--- src/rtl/mmio_bridge_pkg.sv ---
// rtl/mmio_bridge_pkg.sv - shared types and constants for the MMIO bridge
package mmio_bridge_pkg;

  // Bridge sequencing: accept a request, wait on a device, present the response
  typedef enum logic [1:0] {
    ST_IDLE   = 2'd0,
    ST_ACCESS = 2'd1,
    ST_RESP   = 2'd2
  } state_t;

  // Word offsets of the bridge's own registers inside CTRL_PAGE
  localparam int CTRL_PEND = 0;
  localparam int CTRL_MASK = 1;
  localparam int CTRL_ERR  = 2;

  // Default memory map
  localparam int DEF_PAGE_LSB  = 8;
  localparam int DEF_BASE_PAGE = 'h7F;
  localparam int DEF_CTRL_PAGE = 'h7E;
  localparam int DEF_TIMEOUT   = 16;

endpackage

--- src/rtl/mmio_bridge_n_irq.sv ---
// rtl/mmio_bridge_n_irq.sv - interrupt edge latch, mask and hw_int aggregation
module irq_ctrl #(
  parameter int N_DEV = 3
) (
  input  logic             i_clk,
  input  logic             i_rst_n,
  input  logic [N_DEV-1:0] i_irq,
  input  logic [N_DEV-1:0] i_pend_clr,
  input  logic             i_mask_we,
  input  logic [N_DEV-1:0] i_mask_wdata,
  output logic [N_DEV-1:0] o_pend,
  output logic [N_DEV-1:0] o_mask,
  output logic [5:0]       o_hw_int
);

  logic [N_DEV-1:0] r_irq_prev;
  logic [N_DEV-1:0] r_pend;
  logic [N_DEV-1:0] r_mask;
  logic [5:0]       r_hw_int;
  logic [N_DEV-1:0] w_edge;
  logic [N_DEV-1:0] w_pend_nxt;
  logic [N_DEV-1:0] w_mask_nxt;
  logic [5:0]       w_hw_int;

  // Next pending/mask state; a new edge beats a simultaneous write-1-to-clear
  always_comb begin
    w_edge     = i_irq & ~r_irq_prev;
    w_pend_nxt = (r_pend & ~i_pend_clr) | w_edge;
    w_mask_nxt = i_mask_we ? i_mask_wdata : r_mask;
    w_hw_int   = '0;
    w_hw_int[N_DEV-1:0] = w_pend_nxt & w_mask_nxt;
  end

  // Register edge history, pending, mask and the masked interrupt lines
  always_ff @(posedge i_clk or negedge i_rst_n) begin
    if (!i_rst_n) begin
      r_irq_prev <= '0;
      r_pend     <= '0;
      r_mask     <= '0;
      r_hw_int   <= '0;
    end else begin
      r_irq_prev <= i_irq;
      r_pend     <= w_pend_nxt;
      r_mask     <= w_mask_nxt;
      r_hw_int   <= w_hw_int;
    end
  end

  assign o_pend   = r_pend;
  assign o_mask   = r_mask;
  assign o_hw_int = r_hw_int;

endmodule

--- src/rtl/mmio_bridge_n.sv ---
// rtl/mmio_bridge_n.sv - CPU data port to device bridge with decode, timeout and interrupt registers
module mmio_bridge_n
  import mmio_bridge_pkg::*;
#(
  parameter int N_DEV     = 3,
  parameter int PAGE_LSB  = DEF_PAGE_LSB,
  parameter int BASE_PAGE = DEF_BASE_PAGE,
  parameter int CTRL_PAGE = DEF_CTRL_PAGE,
  parameter int TIMEOUT   = DEF_TIMEOUT
) (
  input  logic                  i_clk,
  input  logic                  i_rst_n,
  input  logic                  i_cpu_req,
  input  logic [29:0]           i_cpu_addr,
  input  logic [31:0]           i_cpu_wdata,
  input  logic [3:0]            i_cpu_be,
  input  logic                  i_cpu_we,
  output logic                  o_cpu_ack,
  output logic [31:0]           o_cpu_rdata,
  output logic                  o_cpu_err,
  output logic [N_DEV-1:0]      o_dev_sel,
  output logic                  o_dev_we,
  output logic [PAGE_LSB-3:0]   o_dev_addr,
  output logic [31:0]           o_dev_wdata,
  output logic [3:0]            o_dev_be,
  input  logic [N_DEV*32-1:0]   i_dev_rdata,
  input  logic [N_DEV-1:0]      i_dev_ready,
  input  logic [N_DEV-1:0]      i_dev_irq,
  output logic [5:0]            o_hw_int
);

  localparam int PAGE_W = 32 - PAGE_LSB;
  localparam int OFF_W  = PAGE_LSB - 2;
  localparam int CNT_W  = $clog2(TIMEOUT + 1);
  localparam logic [PAGE_W-1:0] BASE_P = PAGE_W'(BASE_PAGE);
  localparam logic [PAGE_W-1:0] CTRL_P = PAGE_W'(CTRL_PAGE);

  state_t             r_state;
  state_t             w_state_nxt;
  logic [29:0]        r_addr;
  logic [CNT_W-1:0]   r_cnt;
  logic [31:0]        r_err_addr;

  logic [PAGE_W-1:0]  w_page;
  logic [OFF_W-1:0]   w_off;
  logic [PAGE_W-1:0]  w_rel;
  logic               w_dev_hit;
  logic               w_ctrl_hit;
  logic [N_DEV-1:0]   w_onehot;
  logic               w_ready_hit;
  logic [31:0]        w_dev_rdata;
  logic               w_timeout;
  logic [31:0]        w_ctrl_rdata;
  logic               w_ctrl_wr;
  logic [N_DEV-1:0]   w_pend_clr;
  logic               w_mask_we;
  logic [N_DEV-1:0]   w_pend;
  logic [N_DEV-1:0]   w_mask;

  logic               w_load;
  logic               w_resp;
  logic               w_resp_err;
  logic [31:0]        w_resp_rdata;
  logic               w_err_cap;
  logic [31:0]        w_err_addr;

  // Page decode of the incoming CPU address into device / control / unmapped
  always_comb begin
    w_page     = i_cpu_addr[29:OFF_W];
    w_off      = i_cpu_addr[OFF_W-1:0];
    w_rel      = w_page - BASE_P;
    w_dev_hit  = (w_page >= BASE_P) && (w_rel < PAGE_W'(N_DEV));
    w_ctrl_hit = (w_page == CTRL_P);
    w_onehot   = '0;
    for (int k = 0; k < N_DEV; k++) begin
      w_onehot[k] = (w_rel == PAGE_W'(k));
    end
  end

  // Selected device's ready and read data, plus the timeout condition
  always_comb begin
    w_ready_hit = |(i_dev_ready & o_dev_sel);
    w_dev_rdata = '0;
    for (int k = 0; k < N_DEV; k++) begin
      if (o_dev_sel[k]) begin
        w_dev_rdata = w_dev_rdata | i_dev_rdata[k*32 +: 32];
      end
    end
    w_timeout = (r_cnt == CNT_W'(TIMEOUT - 1));
  end

  // Control register read mux and write strobes, taken straight from the IDLE request
  always_comb begin
    unique case (w_off)
      OFF_W'(CTRL_PEND): w_ctrl_rdata = 32'(w_pend);
      OFF_W'(CTRL_MASK): w_ctrl_rdata = 32'(w_mask);
      OFF_W'(CTRL_ERR):  w_ctrl_rdata = r_err_addr;
      default:           w_ctrl_rdata = '0;
    endcase
    w_ctrl_wr  = (r_state == ST_IDLE) && i_cpu_req && w_ctrl_hit && i_cpu_we && i_cpu_be[0];
    w_pend_clr = (w_ctrl_wr && (w_off == OFF_W'(CTRL_PEND))) ? i_cpu_wdata[N_DEV-1:0] : '0;
    w_mask_we  = w_ctrl_wr && (w_off == OFF_W'(CTRL_MASK));
  end

  // Next-state and response selection; ready on the last ACCESS cycle beats the timeout
  always_comb begin
    w_state_nxt  = r_state;
    w_load       = 1'b0;
    w_resp       = 1'b0;
    w_resp_err   = 1'b0;
    w_resp_rdata = '0;
    w_err_cap    = 1'b0;
    w_err_addr   = r_err_addr;
    case (r_state)
      ST_IDLE: begin
        if (i_cpu_req) begin
          w_load = 1'b1;
          if (w_dev_hit) begin
            w_state_nxt = ST_ACCESS;
          end else if (w_ctrl_hit) begin
            w_state_nxt  = ST_RESP;
            w_resp       = 1'b1;
            w_resp_rdata = w_ctrl_rdata;
          end else begin
            w_state_nxt = ST_RESP;
            w_resp      = 1'b1;
            w_resp_err  = 1'b1;
            w_err_cap   = 1'b1;
            w_err_addr  = {i_cpu_addr, 2'b00};
          end
        end
      end
      ST_ACCESS: begin
        if (w_ready_hit) begin
          w_state_nxt  = ST_RESP;
          w_resp       = 1'b1;
          w_resp_rdata = w_dev_rdata;
        end else if (w_timeout) begin
          w_state_nxt = ST_RESP;
          w_resp      = 1'b1;
          w_resp_err  = 1'b1;
          w_err_cap   = 1'b1;
          w_err_addr  = {r_addr, 2'b00};
        end
      end
      ST_RESP: begin
        w_state_nxt = ST_IDLE;
      end
      default: begin
        w_state_nxt = ST_IDLE;
      end
    endcase
  end

  // State register
  always_ff @(posedge i_clk or negedge i_rst_n) begin
    if (!i_rst_n) begin
      r_state <= ST_IDLE;
    end else begin
      r_state <= w_state_nxt;
    end
  end

  // Request latch, device strobes, timeout counter and registered CPU response
  always_ff @(posedge i_clk or negedge i_rst_n) begin
    if (!i_rst_n) begin
      r_addr      <= '0;
      r_cnt       <= '0;
      r_err_addr  <= '0;
      o_cpu_ack   <= 1'b0;
      o_cpu_err   <= 1'b0;
      o_cpu_rdata <= '0;
      o_dev_sel   <= '0;
      o_dev_we    <= 1'b0;
      o_dev_addr  <= '0;
      o_dev_wdata <= '0;
      o_dev_be    <= '0;
    end else begin
      o_cpu_ack   <= w_resp;
      o_cpu_err   <= w_resp_err;
      o_cpu_rdata <= w_resp_rdata;
      if (w_load) begin
        r_addr      <= i_cpu_addr;
        o_dev_addr  <= w_off;
        o_dev_wdata <= i_cpu_wdata;
        o_dev_be    <= i_cpu_be;
      end
      if (w_load && w_dev_hit) begin
        o_dev_sel <= w_onehot;
        o_dev_we  <= i_cpu_we;
        r_cnt     <= '0;
      end else if (w_resp) begin
        o_dev_sel <= '0;
        o_dev_we  <= 1'b0;
      end else if (r_state == ST_ACCESS) begin
        r_cnt <= r_cnt + CNT_W'(1);
      end
      if (w_err_cap) begin
        r_err_addr <= w_err_addr;
      end
    end
  end

  irq_ctrl #(
    .N_DEV(N_DEV)
  ) u_irq (
    .i_clk        (i_clk),
    .i_rst_n      (i_rst_n),
    .i_irq        (i_dev_irq),
    .i_pend_clr   (w_pend_clr),
    .i_mask_we    (w_mask_we),
    .i_mask_wdata (i_cpu_wdata[N_DEV-1:0]),
    .o_pend       (w_pend),
    .o_mask       (w_mask),
    .o_hw_int     (o_hw_int)
  );

endmodule

--- config.mk ---
export PLATFORM = ihp-sg13g2
export DESIGN_NAME = mmio_bridge_n
export DESIGN_NICKNAME = d
export VERILOG_FILES = /design/src/rtl/mmio_bridge_pkg.sv /design/src/rtl/mmio_bridge_n_irq.sv /design/src/rtl/mmio_bridge_n.sv
export SDC_FILE = /design/constraint.sdc
export NUM_CORES = 1
export LEC_CHECK = 0
export ABC_AREA = 1
export BUFFER_PORTS_ARGS = -buffer_cell sg13g2_buf_2
export CAP_MARGIN = 5
export CELL_PAD_IN_SITES_DETAIL_PLACEMENT = 0
export CELL_PAD_IN_SITES_GLOBAL_PLACEMENT = 1
export CORE_MARGIN = 22
export CORE_UTILIZATION = 41
export CTS_CLUSTER_DIAMETER = 40
export CTS_CLUSTER_SIZE = 4
export DETAILED_ROUTE_END_ITERATION = 7
export PLACE_DENSITY = 0.93
export SYNTH_ARGS = -nofsm -noshare
export SYNTH_HDL_FRONTEND = slang
export SYNTH_SLANG_ARGS = --single-unit
--- constraint.sdc ---
create_clock -name i_clk -period 1.5 [get_ports i_clk]
set_input_delay 0.15 -clock i_clk [delete_from_list [all_inputs] [get_ports i_clk]]
set_output_delay 0.15 -clock i_clk [all_outputs]
set_load 0.01 [all_outputs]
--- ihp-sg13g2_excerpts/config.mk ---
# Excerpt of ihp-sg13g2/config.mk
# A value set with ?= is a default, which the design's own settings replace.
export DONT_USE_CELLS += \
sg13g2_lgcp_1 \
sg13g2_sighold \
sg13g2_slgcp_1 \
sg13g2_dfrbp_2
export MIN_ROUTING_LAYER    ?= Metal2
export MAX_ROUTING_LAYER    ?= Metal5
--- ihp-sg13g2_excerpts/tech.lef ---
# Excerpt of ihp-sg13g2/lef/sg13g2_tech.lef
LAYER Metal2
  TYPE ROUTING ;
  DIRECTION VERTICAL ;
  PITCH 0.48 ;
  WIDTH 0.20 ;
END Metal2
LAYER Metal3
  TYPE ROUTING ;
  DIRECTION HORIZONTAL ;
  PITCH 0.42 ;
  WIDTH 0.20 ;
END Metal3
LAYER Metal4
  TYPE ROUTING ;
  DIRECTION VERTICAL ;
  PITCH 0.48 ;
  WIDTH 0.20 ;
END Metal4
LAYER Metal5
  TYPE ROUTING ;
  DIRECTION HORIZONTAL ;
  PITCH 0.42 ;
  WIDTH 0.20 ;
END Metal5
# Excerpt of ihp-sg13g2/lef/sg13g2_stdcell.lef
SITE CoreSite
  CLASS CORE ;
  SIZE 0.48 BY 3.78 ;
END CoreSite
--- ihp-sg13g2_excerpts/setRC.tcl ---
# Excerpt of ihp-sg13g2/setRC.tcl
# kohm/um and pF/um, for estimates until the routed wires are extracted.
set_layer_rc -layer Metal2 -resistance 2.53519E-03 -capacitance 1.69121E-04
set_layer_rc -layer Metal3 -resistance 1.54329E-03 -capacitance 1.82832E-04
set_layer_rc -layer Metal4 -resistance 6.31424E-04 -capacitance 1.66454E-04
set_layer_rc -layer Metal5 -resistance 6.84051E-04 -capacitance 8.57431E-05
set_wire_rc -signal -resistance 2.07259E-03 -capacitance 1.73072E-04
set_wire_rc -clock -resistance 2.48603E-03 -capacitance 1.44812E-04
--- ihp-sg13g2_excerpts/cells.lib ---
/* Excerpt of the cell library that the flow read, with its values unchanged. Cells: for some kinds
   of gate, the type with the most total area after synthesis of the first run. It also covers part
   of the worst setup path after layout of the first run. Delay tables are given for some arcs of
   that path. Other cells, attributes and tables are omitted. */
/* ihp-sg13g2/lib/sg13g2_stdcell_typ_1p20V_25C.lib */
library (sg13g2_stdcell_typ_1p20V_25C) {
  delay_model : table_lookup;
  capacitive_load_unit (1,pf);
  leakage_power_unit : "1pW";
  time_unit : "1ns";
  voltage_unit : "1V";
  nom_temperature : 25;
  nom_voltage : 1.2;
  operating_conditions (sg13g2_stdcell_typ_1p20V_25C) {
    process : 1;
    temperature : 25;
    voltage : 1.2;
  }
  lu_table_template (TIMING_DELAY_7x7ds1) {
    variable_1 : input_net_transition;
    variable_2 : total_output_net_capacitance;
  }
  cell (sg13g2_dfrbpq_1) {
    area : 48.9888;
    cell_leakage_power : 510.516;
    pin (Q) {
      direction : "output";
      function : "IQ";
    }
    pin (CLK) {
      direction : "input";
      capacitance : 0.00276968;
    }
    pin (D) {
      direction : "input";
      capacitance : 0.00141962;
    }
    pin (RESET_B) {
      direction : "input";
      capacitance : 0.00508666;
    }
    ff (IQ,IQN) {
      clear : "RESET_B'";
      clocked_on : "CLK";
      next_state : "D";
    }
  }
  cell (sg13g2_dlygate4sd3_1) {
    area : 16.3296;
    pin (X) {
      direction : "output";
      function : "A";
      timing () {
        related_pin : "A";
        timing_sense : positive_unate;
        timing_type : combinational;
        cell_fall (TIMING_DELAY_7x7ds1) {
          index_1 ("0.0186, 0.0966, 0.174, 0.3294, 0.6408, 1.263, 2.5074");
          index_2 ("0.001, 0.0234, 0.039, 0.0648, 0.108, 0.18, 0.3");
          values ( \
            "0.35893, 0.437052, 0.476526, 0.536837, 0.634141, 0.794506, 1.061", \
            "0.402075, 0.480173, 0.51913, 0.579847, 0.677245, 0.837373, 1.10383", \
            "0.438218, 0.516379, 0.555918, 0.616099, 0.71346, 0.873871, 1.14025", \
            "0.499116, 0.577275, 0.61644, 0.677031, 0.774362, 0.93469, 1.20117", \
            "0.593103, 0.671387, 0.710501, 0.770994, 0.868489, 1.02876, 1.29527", \
            "0.727564, 0.805561, 0.84478, 0.905353, 1.00285, 1.16316, 1.42966", \
            "0.90967, 0.988401, 1.02775, 1.08858, 1.18601, 1.34632, 1.61288" \
          );
        }
      }
    }
    pin (A) {
      direction : "input";
      capacitance : 0.00150175;
    }
  }
  cell (sg13g2_inv_1) {
    area : 5.4432;
    cell_leakage_power : 63.0032;
    pin (Y) {
      direction : "output";
      function : "!(A)";
    }
    pin (A) {
      direction : "input";
      capacitance : 0.00286745;
    }
  }
  cell (sg13g2_mux2_1) {
    area : 18.144;
    cell_leakage_power : 246.339;
    pin (X) {
      direction : "output";
      function : "(!S*A0)+(S*A1)";
    }
    pin (A0) {
      direction : "input";
      capacitance : 0.00278055;
    }
    pin (A1) {
      direction : "input";
      capacitance : 0.00288461;
    }
    pin (S) {
      direction : "input";
      capacitance : 0.00505031;
    }
  }
  cell (sg13g2_nand2_1) {
    area : 7.2576;
    cell_leakage_power : 81.2456;
    pin (Y) {
      direction : "output";
      function : "!(A*B)";
    }
    pin (A) {
      direction : "input";
      capacitance : 0.00288593;
    }
    pin (B) {
      direction : "input";
      capacitance : 0.00297812;
    }
  }
  cell (sg13g2_nand2_2) {
    area : 10.8864;
    pin (Y) {
      direction : "output";
      function : "!(A*B)";
      timing () {
        related_pin : "A";
        timing_sense : negative_unate;
        timing_type : combinational;
        cell_fall (TIMING_DELAY_7x7ds1) {
          index_1 ("0.0186, 0.0966, 0.174, 0.3294, 0.6408, 1.263, 2.5074");
          index_2 ("0.001, 0.0468, 0.078, 0.1296, 0.216, 0.36, 0.6");
          values ( \
            "0.027759, 0.128487, 0.194985, 0.3049, 0.488909, 0.795165, 1.30555", \
            "0.0486642, 0.169885, 0.237191, 0.347275, 0.531201, 0.837848, 1.34838", \
            "0.0604594, 0.205843, 0.277278, 0.388975, 0.572965, 0.879277, 1.39052", \
            "0.0763355, 0.262417, 0.345925, 0.467489, 0.655471, 0.962134, 1.4726", \
            "0.099341, 0.346731, 0.452737, 0.598365, 0.809961, 1.12933, 1.64114", \
            "0.131764, 0.467953, 0.607116, 0.796369, 1.05556, 1.42464, 1.97195", \
            "0.178595, 0.631576, 0.82412, 1.07624, 1.41814, 1.88283, 2.53313" \
          );
        }
      }
    }
    pin (A) {
      direction : "input";
      capacitance : 0.00559162;
    }
    pin (B) {
      direction : "input";
      capacitance : 0.00571313;
    }
  }
  cell (sg13g2_nor2_1) {
    area : 7.2576;
    pin (Y) {
      direction : "output";
      function : "!(A+B)";
      timing () {
        related_pin : "A";
        timing_sense : negative_unate;
        timing_type : combinational;
        cell_rise (TIMING_DELAY_7x7ds1) {
          index_1 ("0.0186, 0.0966, 0.174, 0.3294, 0.6408, 1.263, 2.5074");
          index_2 ("0.001, 0.0234, 0.039, 0.0648, 0.108, 0.18, 0.3");
          values ( \
            "0.0419479, 0.172917, 0.262696, 0.410879, 0.65908, 1.07259, 1.76256", \
            "0.0656106, 0.20404, 0.294121, 0.442904, 0.691418, 1.10509, 1.79543", \
            "0.078468, 0.231196, 0.322426, 0.471306, 0.720053, 1.13415, 1.82326", \
            "0.0942048, 0.278964, 0.376611, 0.528871, 0.778382, 1.19248, 1.88214", \
            "0.113173, 0.354733, 0.468592, 0.635964, 0.89528, 1.31255, 2.0027", \
            "0.138483, 0.462657, 0.607311, 0.806095, 1.09842, 1.54006, 2.23976", \
            "0.171975, 0.607649, 0.801928, 1.06065, 1.41535, 1.92632, 2.68189" \
          );
        }
      }
    }
    pin (A) {
      direction : "input";
      capacitance : 0.00304068;
    }
    pin (B) {
      direction : "input";
      capacitance : 0.00291906;
    }
  }
  cell (sg13g2_o21ai_1) {
    area : 9.072;
    cell_leakage_power : 126.64;
    pin (Y) {
      direction : "output";
      function : "!((A1+A2)*B1)";
    }
    pin (A1) {
      direction : "input";
      capacitance : 0.00337155;
    }
    pin (A2) {
      direction : "input";
      capacitance : 0.0033406;
    }
    pin (B1) {
      direction : "input";
      capacitance : 0.00320963;
    }
  }
}
Cells and area after synthesis of the first run, for the excerpt's cell types
instances and area
  cell              count  total area (µm²)
  dfrbpq_1          153    7495.3
  nand2_1           113    820.1
  nand2_2           64     696.7
  o21ai_1           70     635.0
  mux2_1            33     598.8
  inv_1             82     446.3
  nor2_1            49     355.6
  other types (20)  250    2511.1
  all cells         814    13558.9

Slew, load and delay along the final worst setup path of the first run
Extracted parasitics: loads include the wires, and delays are computed at the effective capacitance, not at the whole load.

start of the path
  path type = input to register
  arrival at the input port = 0.1500 ns

arcs
  cell           arc   edges       wire delay to the input (ns)  slew at the input (ns)  fanout  load (pF)  arc delay (ns)  output arrival (ns)
  dlygate4sd3_1  A->X  fall->fall  0.0000                        0.0001                  1       0.0060     0.3660          0.5160
  buf_2          A->X  fall->fall  0.0001                        0.0450                  2       0.0099     0.0854          0.6014
  nor2_1         A->Y  fall->rise  0.0001                        0.0285                  2       0.0095     0.0952          0.6967
  nand3_1        A->Y  rise->fall  0.0001                        0.0941                  1       0.0033     0.0839          0.7808
  nor2_1         B->Y  fall->rise  0.0000                        0.0639                  1       0.0138     0.1281          0.9088
  nand2_2        A->Y  rise->fall  0.0004                        0.1321                  2       0.0109     0.0826          0.9918
  inv_1          A->Y  fall->rise  0.0001                        0.0608                  2       0.0087     0.0573          1.0492
  nand2b_1       B->Y  rise->fall  0.0000                        0.0491                  2       0.0107     0.0899          1.1392
  nand3_1        A->Y  fall->rise  0.0001                        0.0754                  4       0.0221     0.1157          1.2550
  buf_2          A->X  rise->rise  0.0005                        0.1128                  7       0.0269     0.1386          1.3941
  buf_1          A->X  rise->rise  0.0006                        0.0662                  3       0.0136     0.1069          1.5016
  nand3_1        A->Y  rise->fall  0.0002                        0.0640                  1       0.0101     0.1168          1.6185
  nand2_2        B->Y  fall->rise  0.0002                        0.1087                  1       0.0032     0.0549          1.6736

at the end point
  data arrival time = 1.6737 ns
  data required time = 1.7500 ns
  setup slack = 0.0764 ns

==> metrics.txt, run 1 <==
status=finished with violations; failing checks=max-fanout violations; drt total wl=~34,000 um; share of layout cells above drive strength 1=roughly a third; area leader, netlist=dfrbpq_1; placed instance area=~16,000 um^2; P per Cell Area=between 600 and 700 nW/um^2; post-layout power=11.6 mW; Post-Route Skew=0.00626 ns; Setup crit end kind=flop; xor and xnor area share after synthesis=less than 1%; CTS max path bufs=3; min Tclk post-route=1.42 ns; Placer Congestion=between 0.5 and 0.6; DR vias=between 6k and 7k; WS Path Type=in2reg; Final Cell Area=between 15,000 and 20,000 um^2; detailed-route DRC error count=0; Max VDD drop=about 15,000 uV; die height=between 200 and 250 um; Synth Register Bits=roughly 150; DRT Metal2 WL=about 18,000 um; hold crit path type=in2reg; Mapped Cells=814; busiest layer in global routing=Metal2; top post-synthesis cells by area=dfrbpq_1 55%, nand2_1 6.0%, nand3_1 6.0%; mux cell area share after synthesis=under 10%; WL Metal4=~960 um; # IOs=between 200 and 300; largest net degree at the start of global routing=17; global-route wire length before repair=between 50,000 and 60,000 um; post-DR wirelength/cell=~27 um; synthesized area per cell=between 15 and 20 um^2; Antenna diodes=0; cts bufs inserted=49; most frequent cells in the layout=269 x buf_2, 153 x dfrbpq_1, 112 x nand2_1; Metal3 WL=about 14,000 um; DRT Pass-1 Iters=4; complex-gate fraction of the synthesized area=between 10% and 20%; Final #Nets=approximately 1.4k; Root Driver=buf_8; width of the die=around 230 um; Final Hold Viols=0; Final period util=between 90% and 100%; Metal2 GRT Util=22.2%; vias in the first global route=just over 7k; max cap viols=0; CP startpoint kind=input pin; Initial Utilization=42.1%; Avg Vias per Cell=5.53; Initial DRC Count=~360; Seq/Total Area, Yosys=a little under three fifths; PortBufs=approximately 250; Final HPWL DP=approximately 27,000 um; area of the core=approximately 32,000 um^2; register clock-pin slew on the reported worst setup and hold paths=approximately 0.03 ns; clock sinks=roughly 150; pins over their fanout limit=1; # H-tree levels=5; CTS tree=built; WP data required=about 1.8 ns; most common cell after layout, fill and taps aside=buf_2; antenna violations before repair=0; relative slew slack=just under 90%; remaining global-route overflow=0; Worst Tran Pin Value=between 0.3 and 0.4 ns; die area=51,000 um^2; Final Setup Violations=0; post-synth cell types=27; Metal4 Use GR=0.242%; Hold Slack=around 0.013 ns; simple-gate share of the synthesized area=22.1%; YS warnings=1; LEAKAGE=roughly 1000 nW; num rows=47; f_max=~0.70 GHz; number of well taps=0; Max FO, Critical Path=7; Final ANT Viol Nets=0; Critical Path AT=about 1.7 ns; Synth top area share=around 55%; setup TNS=0 ns; GRT Metal3 Usage=~13%; final-layout fill cell count=1,665; gr usage total=under 10%; fin. max-slew vios=0; cell area after synthesis=13,600 um^2; largest family of logic cells by synthesized area=simple AND/OR/NAND/NOR gates; clock insertion delay at the later pin of the skew report=about 0.37 ns; P&R area growth vs syn=38.7%
## repair_timing
item                                    in CTS  in global routing
endpoints found under the hold margin       65                  0
resized for setup                            0                  5
hold buffers                                60                  0
setup buffers                                0                  5
endpoints found under the setup margin       0                 54
## layout make-up
type	count	area (um^2)	area share, %
Clock inverter	7	38.1	0.203
Timing Repair Buffer	429	4220	22.4
Inverter	83	454	2.41
Sequential cell	153	7500	39.9
Clock buffer	49	1500	8.00
Tie cell	3	21.8	0.116
Multi-Input combinational cell	517	5080	27.0
## layer usage
metal / part of all wire [%] / up-vias
Metal3: 43 / 102
Metal1: - / 3668
Metal2: 55 / 3088
Metal5: 0 / -
Metal4: 2.8 / 0
## registers in the layout, summed over array words and instances (netlist names), 2 cells and up
name              flops
r_addr               25
o_cpu_rdata          32
r_err_addr           30
o_dev_wdata          32
o_dev_be              4
r_cnt                 5
r_state               2
u_irq.o_pend          3
o_dev_sel             3
u_irq.o_mask          3
u_irq.o_hw_int        3
o_dev_addr            5
u_irq.r_irq_prev      3
## final timing paths
path / start / to / slack (ns) / cells after the start
setup / recovery: i_cpu_addr[25] / r_err_addr[6]$_DFFE_PN0P_ / 0.08 / 13
hold / removal: i_cpu_addr[8] / r_addr[8]$_DFFE_PN0P_ / 0.01 / 3
setup reg to reg: r_state[0]$_DFFE_PN0P_ / o_cpu_rdata[30]$_DFF_PN0_ / 0.14 / 6
hold reg to reg: r_err_addr[23]$_DFFE_PN0P_ / o_cpu_rdata[23]$_DFF_PN0_ / 0.29 / 2
max in group asynchronous: i_rst_n / r_err_addr[2]$_DFFE_PN0P_ / 0.89 / 3
min in group asynchronous: i_rst_n / r_err_addr[18]$_DFFE_PN0P_ / 0.08 / 1
## worst max-delay path: stages
cell and delay (ns):
dlygate4sd3_1 0.37, buf_2 0.09, nor2_1 0.10, nand3_1 0.08, nor2_1 0.13, nand2_2 0.08
inv_1 0.06, nand2b_1 0.09, nand3_1 0.12, buf_2 0.14, buf_1 0.11, nand3_1 0.12
nand2_2 0.05
## cell usage after synthesis
master / instances
dfrbpq_1: 153
nand2_1: 113
nand3_1: 89
inv_1: 82
o21ai_1: 70
nand2_2: 64
nor2_1: 49
buf_1: 43
a21oi_1: 37
mux2_1: 33
a221oi_1: 30
buf_2: 10
nand2b_1: 9
nor2_2: 5
buf_8: 4
nor2b_1: 4
nor3_2: 4
buf_4: 3
a22oi_1: 2
nor4_2: 2
xnor2_1: 2
a21o_1: 1
inv_2: 1
nand4_1: 1
nor2b_2: 1
nor3_1: 1
tielo: 1
## power breakdown
part,total [mW],internal (mW),switching (mW)
logic,0.990,0.532,0.458
clock network,4.53,3.17,1.35
registers,6.10,5.95,0.155
total,11.6,9.65,1.97
## stage by stage
stage / util (%) / std cells / setup slack (ns)
floorplan: - / 816 / 0.398
global placement: 50.3 / 1120 / 0.0396
detailed placement: 50.3 / 1120 / 0.0288
CTS: 58.1 / 1236 / 0.0302
global route: 58.3 / 1241 / -0.00335
finish: 58.3 / 1241 / 0.0764
## kinds of logic after synthesis
logic type	after synthesis
multiplexers	33
XOR/XNOR	2
AO/OA/AOI/OAI	140
AND/OR/NAND/NOR	342
buffers and inverters	143
flip-flops	153
other	1
Note: power is estimated with default switching activity, not from simulation.
==> run 2, diff against run 1 <==
--- a/config.mk
+++ b/config.mk
@@ -15,7 +15,9 @@
 export CTS_CLUSTER_DIAMETER = 40
 export CTS_CLUSTER_SIZE = 4
 export DETAILED_ROUTE_END_ITERATION = 7
+export HOLD_SLACK_MARGIN = 0.15
 export PLACE_DENSITY = 0.93
+export SKIP_CTS_REPAIR_TIMING = 1
 export SYNTH_ARGS = -nofsm -noshare
 export SYNTH_HDL_FRONTEND = slang
 export SYNTH_SLANG_ARGS = --single-unit
==> metrics.txt, run 2 (synthesis results as in run 1) <==
status=finished with violations (unchanged); failing checks=max-fanout violations (unchanged); Final ANT Viol Nets=0 (unchanged); PortBufs=254 (unchanged); number of well taps=0 (unchanged); Final HPWL DP=26,600 um (unchanged); Placer Congestion=0.580 (unchanged); Post-Layout Cell Count=1,331 (was 1,241); Final Hold Viols=0 (unchanged); f_max=0.685 GHz (was 0.702 GHz); Hold Slack=0.125 ns (was 0.0126 ns); LEAKAGE=947 nW (was 996 nW); relative slew slack=87.9% (was 87.6%); register clock-pin slew on the reported worst setup and hold paths=0.03 ns (about the same); width of the die=226 um (unchanged); pins over their fanout limit=1 (unchanged); remaining global-route overflow=0 (unchanged); max cap viols=0 (unchanged); Root Driver=buf_8 (unchanged); most frequent cells in the layout=268 x buf_2, 155 x dlygate4sd3_1, 153 x dfrbpq_1 (was 269 x buf_2, 153 x dfrbpq_1, 112 x nand2_1); final worst setup slack=0.0399 ns (was 0.0764 ns); WS Path Type=in2reg (unchanged); post-layout power=11.8 mW (was 11.6 mW); Initial Utilization=42.1% (unchanged); most common cell after layout, fill and taps aside=buf_2 (unchanged); WP data required=1.75 ns (about the same); gr usage total=8.25% (was 8.70%); Max FO, Critical Path=8 (was 7); Setup crit end kind=flop (unchanged); global-route wire length before repair=47,500 um (was 50,400 um); Post-Place Setup Slack=0.0288 ns (unchanged); Avg Vias per Cell=5.68 (was 5.53); Worst R2R Path Depth=5 (was 6); hold crit path type=in2reg (unchanged); area of the core=32,200 um^2 (unchanged); clock insertion delay at the later pin of the skew report=0.37 ns (about the same); Max VDD drop=7400 uV (was 14,800 uV); antenna violations before repair=0 (unchanged); post-DR wirelength/cell=28.4 um (was 27.1 um); Final #Nets=1,498 (was 1,408); Final Setup Violations=0 (unchanged); CTS max path bufs=3 (unchanged); drt total wl=37,800 um (was 33,700 um); min Tclk post-route=1.46 ns (was 1.42 ns); die area=51,000 um^2 (unchanged); largest registers=o_cpu_rdata: 32 flops, o_dev_wdata: 32 flops, r_err_addr: 30 flops (unchanged); CTS tree=built (unchanged); # IOs=258 (unchanged); vias in the first global route=6,871 (was 7,190); largest net degree at the start of global routing=17 (unchanged); worst hold path cell count=5 (was 3); fin. max-slew vios=0 (unchanged); CP startpoint kind=input pin (unchanged); Antenna diodes=0 (unchanged); DP Cell Count=1,120 (unchanged); detailed-route DRC error count=0 (unchanged); Initial DRC Count=415 (was 358); num rows=47 (unchanged); P&R area growth vs syn=49.6% (was 38.7%); clock sinks=153 (unchanged); Final period util=97.3% (was 94.9%); Critical Path AT=1.71 ns (was 1.67 ns); P per Cell Area=580 nW/um^2 (was 618 nW/um^2); Post-Route Skew=0.00662 ns (was 0.00626 ns); share of layout cells above drive strength 1=30.0% (was 32.6%); Worst Tran Pin Value=0.304 ns (was 0.311 ns); cts bufs inserted=49 (unchanged); die height=226 um (unchanged); DR vias=7,558 (was 6,858); DRT Pass-1 Iters=4 (unchanged); # H-tree levels=5 (unchanged)
==> run 2: changes by cell type in the layout (fill, tap and decap cells not counted), sizes merged <==
cell and delta:
dlygate4sd3 +95, buf -5
==> run 2: final timing paths <==
kind                                             from                    endpoint  slack [ns]
max                                    i_cpu_addr[16]  r_err_addr[24]$_DFFE_PN0P_        0.04
min                                     i_cpu_addr[3]   r_err_addr[5]$_DFFE_PN0P_        0.13
max reg2reg                  o_dev_sel[2]$_DFFE_PN0P_    o_cpu_rdata[6]$_DFF_PN0_        0.11
min reg2reg                r_err_addr[24]$_DFFE_PN0P_   o_cpu_rdata[24]$_DFF_PN0_        0.30
max in group asynchronous                     i_rst_n   r_err_addr[2]$_DFFE_PN0P_        0.53
min in group asynchronous                     i_rst_n  r_err_addr[18]$_DFFE_PN0P_        0.44
==> run 2: report_power, final <==
group | switching [mW] | internal, mW
clock | 1.37 | 3.17
sequential | 0.154 | 5.95
combinational | 0.486 | 0.646
total | 2.01 | 9.76
==> run 2: stage by stage <==
step,area (um^2),setup TNS (ns),util (%)
after floorplan,13600,0,-
after global placement,16200,0,50.3
after detailed placement,16200,0,50.3
after CTS,17800,0,55.1
after global routing,20300,-0.606,62.9
final,20300,0,62.9
==> run 2: routing by layer <==
metal	share of wire, %	global-route usage [%]	routed length, um
Metal5	0	0	0
Metal4	4.6	0.173	1740
Metal3	41	12.9	15600
Metal2	54	20.9	20500
==> run 2: critical path, cell delays in order <==
cell and delay (ns):
dlygate4sd3_1 0.36, buf_2 0.08, nor2_1 0.06, nand2_1 0.13, nor2_2 0.11, nand2_1 0.07
nor2b_2 0.06, nand3_1 0.12, nand3_1 0.14, buf_1 0.13, buf_2 0.13, nand3_1 0.10
nand2_2 0.05
==> run 2: layout make-up <==
cell class / instances / area (um^2)
sequential: 153 / 7500
tie: 3 / 21.8
clock inverter: 7 / 38.1
fill: 1499 / 11900
multi-input combinational: 517 / 5060
clock buffer: 49 / 1500
timing repair buffer: 519 / 5710
inverter: 83 / 454
==> run 3, diff against run 2 <==
--- a/config.mk
+++ b/config.mk
@@ -5,13 +5,12 @@
 export SDC_FILE = /design/constraint.sdc
 export NUM_CORES = 1
 export LEC_CHECK = 0
-export ABC_AREA = 1
 export BUFFER_PORTS_ARGS = -buffer_cell sg13g2_buf_2
 export CAP_MARGIN = 5
 export CELL_PAD_IN_SITES_DETAIL_PLACEMENT = 0
 export CELL_PAD_IN_SITES_GLOBAL_PLACEMENT = 1
 export CORE_MARGIN = 22
-export CORE_UTILIZATION = 41
+export CORE_UTILIZATION = 42
 export CTS_CLUSTER_DIAMETER = 40
 export CTS_CLUSTER_SIZE = 4
 export DETAILED_ROUTE_END_ITERATION = 7
==> metrics.txt, run 3 <==
remaining global-route overflow=0 (unchanged); Placer Congestion=0.569 (was 0.580); unrepaired setup endpoints after global routing=true; post-DR wirelength/cell=32.6 um (was 28.4 um); gr usage total=9.69% (was 8.25%); Final Cell Area=21,800 um^2 (was 20,300 um^2); width of the die=229 um (was 226 um); Max FO, Critical Path=8 (unchanged); # IOs=258 (unchanged); post-synth cell types=30 (was 27); Worst path depth=9 (was 13); Synth Register Bits=153 (unchanged); DR vias=8,828 (was 7,558); detailed-route DRC error count=0 (unchanged); P&R area growth vs syn=51.0% (was 49.6%); max cap viols=0 (unchanged); WP data required=1.75 ns (about the same); worst hold path cell count=4 (was 5); min Tclk post-route=1.50 ns (was 1.46 ns); worst reg2reg path startpoint=o_dev_sel[1]$_DFFE_PN0P_ (was o_dev_sel[2]$_DFFE_PN0P_); placed instance area=17,500 um^2 (was 16,200 um^2); antenna violations before repair=0 (unchanged); CP max stage cell=dlygate4sd3_1 (unchanged); die area=52,600 um^2 (was 51,000 um^2); Worst Tran Pin Value=0.341 ns (was 0.304 ns); failing checks=max-fanout violations (unchanged); DRT Pass-1 Iters=5 (was 4); most frequent cells in the layout=279 x buf_2, 165 x dlygate4sd3_1, 153 x dfrbpq_1 (was 268 x buf_2, 155 x dlygate4sd3_1, 153 x dfrbpq_1); num rows=48 (was 47); post-layout power=11.8 mW (about the same); Antenna diodes=0 (unchanged); Metal3 WL=17,000 um (was 15,600 um); LEAKAGE=947 nW (about the same); Final Hold Viols=0 (unchanged); f_max=0.667 GHz (was 0.685 GHz); Synth top area share=52.0% (was 55.3%); hold crit path type=in2reg (unchanged); cts bufs inserted=49 (unchanged); Post-Route Skew=0.00741 ns (was 0.00662 ns); largest net degree at the start of global routing=17 (unchanged); global-route wire length before repair=57,300 um (was 47,500 um); # H-tree levels=5 (unchanged); clock sinks=153 (unchanged); die height=229 um (was 226 um); P per Cell Area=543 nW/um^2 (was 580 nW/um^2); Initial Utilization=43.0% (was 42.1%); pins over their fanout limit=1 (unchanged); family with the most delay on the worst path=buffers and inverters (was simple AND/OR/NAND/NOR gates); Main synth FF type=dfrbpq_1 (unchanged); Min-Delay Startpoint=i_dev_rdata[32] (was i_cpu_addr[3]); Post-Place Setup Slack=-0.115 ns (was 0.0288 ns); WL Metal4=3260 um (was 1740 um); vias in the first global route=7,855 (was 6,871); largest registers=o_cpu_rdata: 32 flops, o_dev_wdata: 32 flops, r_err_addr: 30 flops (unchanged); CTS max path bufs=3 (unchanged); PortBufs=254 (unchanged); largest family of logic cells by synthesized area=simple AND/OR/NAND/NOR gates (unchanged); Worst R2R Path Depth=7 (was 5); Avg Vias per Cell=6.39 (was 5.68); Critical Path AT=1.75 ns (was 1.71 ns); Final Setup Violations=0 (unchanged); Seq/Total Area, Yosys=52.0% (was 55.3%); top post-synthesis cells by count=153 x dfrbpq_1, 85 x nand2_1, 60 x o21ai_1 (was 153 x dfrbpq_1, 113 x nand2_1, 89 x nand3_1); WS Path Type=in2reg (unchanged); Setup crit end kind=flop (unchanged); Max VDD drop=9030 uV (was 7400 uV); Mapped Cells=825 (was 814); top post-synthesis cells by area=dfrbpq_1 52%, mux2_1 4.9%, nand2_1 4.3% (was dfrbpq_1 55%, nand2_1 6.0%, nand3_1 6.0%); Final Core Density=64.9% (was 62.9%); final worst setup slack=0.00148 ns (was 0.0399 ns); fin. max-slew vios=0 (unchanged); share of layout cells above drive strength 1=25.8% (was 30.0%); register clock-pin slew on the reported worst setup and hold paths=0.03 ns (about the same); CTS tree=built (unchanged); number of well taps=0 (unchanged); flop-to-flop setup slack=0.03 ns (was 0.11 ns); final-layout fill cell count=1,540 (was 1,499); most common cell after layout, fill and taps aside=buf_2 (unchanged); Post-Layout Cell Count=1,382 (was 1,331); DP Cell Count=1,160 (was 1,120); Final #Nets=1,549 (was 1,498); Sequential Area=7500 um^2 (unchanged); Initial DRC Count=624 (was 415); worst path bufs/invs=4 (unchanged); simple-gate share of the synthesized area=20.7% (was 22.1%); relative slew slack=86.4% (was 87.9%); hold endpoint=o_cpu_rdata[0]$_DFF_PN0_ (was r_err_addr[5]$_DFFE_PN0P_); CP startpoint kind=input pin (unchanged); area of the core=33,500 um^2 (was 32,200 um^2); Final ANT Viol Nets=0 (unchanged); complex-gate fraction of the synthesized area=14.8% (was 10.6%); Final period util=99.9% (was 97.3%); synthesized area per cell=17.5 um^2 (was 16.7 um^2); status=finished with violations (unchanged); slowest stage delay, CP=0.36 ns (about the same); count leader, synth=dfrbpq_1 (unchanged); clock insertion delay at the later pin of the skew report=0.38 ns (was 0.37 ns); mux cell area share after synthesis=4.91% (was 4.42%); reg2reg end=o_cpu_rdata[29]$_DFF_PN0_ (was o_cpu_rdata[6]$_DFF_PN0_); Final HPWL DP=31,600 um (was 26,600 um); CP Cell Sequence=dlygate4sd3_1, buf_2, and4_1, a21o_1, and3_1, buf_1, nand3_1, buf_2, a21o_1 (was dlygate4sd3_1, buf_2, nor2_1, nand2_1, nor2_2, nand2_1, nor2b_2, nand3_1, nand3_1, buf_1, buf_2, nand3_1, nand2_2); cell area after synthesis=14,400 um^2 (was 13,600 um^2); YS warnings=1 (unchanged); xor and xnor area share after synthesis=0.201% (was 0.214%); area leader, netlist=dfrbpq_1 (unchanged); DRT Metal2 WL=24,700 um (was 20,500 um); drt total wl=45,000 um (was 37,800 um); area occupied by multi-input gates=5860 um^2 (was 5060 um^2); Root Driver=buf_8 (unchanged)
==> run 3: area by class of cell <==
type                       count  share of cell area [%]
clock buffer                  49                    6.91
clock inverter                 7                   0.175
inverter                      40                    1.00
multi-input combinational    540                    26.9
sequential                   153                    34.4
tie                            3                   0.100
timing repair buffer         590                    30.5
==> run 3: layer usage <==
| layer | vias up | track usage (%) | share of wire [%] |
|---|---|---|---|
| Metal5 | - | 0 | 0.13 |
| Metal4 | 11 | 0.246 | 7.2 |
| Metal3 | 460 | 14.3 | 38 |
| Metal2 | 4138 | 25.5 | 55 |
| Metal1 | 4219 | - | - |
==> run 3: logic make-up after synthesis <==
logic type	Yosys count
other	1
multiplexers	39
buffers and inverters	131
AO/OA/AOI/OAI	204
AND/OR/NAND/NOR	295
flip-flops	153
XOR/XNOR	2
==> run 3: metrics by stage <==
stage	hold slack (ns)	TNS, ns
floorplan	0.182	0
global placement	0.249	-1.08
detailed placement	0.250	-3.29
CTS	-0.145	0
global route	0.140	-0.411
finish	0.145	0
==> run 3: how the worst max path moves through the flow <==
stage / startpoint / end / slack, ns
6_report: i_cpu_addr[9] / r_cnt[1]$_DFFE_PN0P_ / 0.001
5_1_grt: r_cnt[1]$_DFFE_PN0P_ / r_err_addr[18]$_DFFE_PN0P_ / -0.07
4_1_cts: r_state[0]$_DFFE_PN0P_ / r_cnt[1]$_DFFE_PN0P_ / 0.07
3_5_place_dp: i_cpu_addr[28] / o_cpu_rdata[21]$_DFF_PN0_ / -0.11
3_3_place_gp: i_cpu_addr[28] / u_irq.o_mask[0]$_DFF_PN0_ / -0.05
2_1_floorplan: i_cpu_addr[18] / u_irq.o_mask[2]$_DFF_PN0_ / 0.23
==> run 3: where the power goes <==
part           internal, mW  total (mW)  switching [mW]
combinational         0.646        1.11           0.469
sequential             5.89        6.06           0.168
clock                  3.18        4.64            1.47
==> run 3: tightest hold or removal path, cell delays in order <==
cell and delay, ns:
buf_2 0.06, a22oi_1 0.09, a21oi_1 0.09, a21o_1 0.09
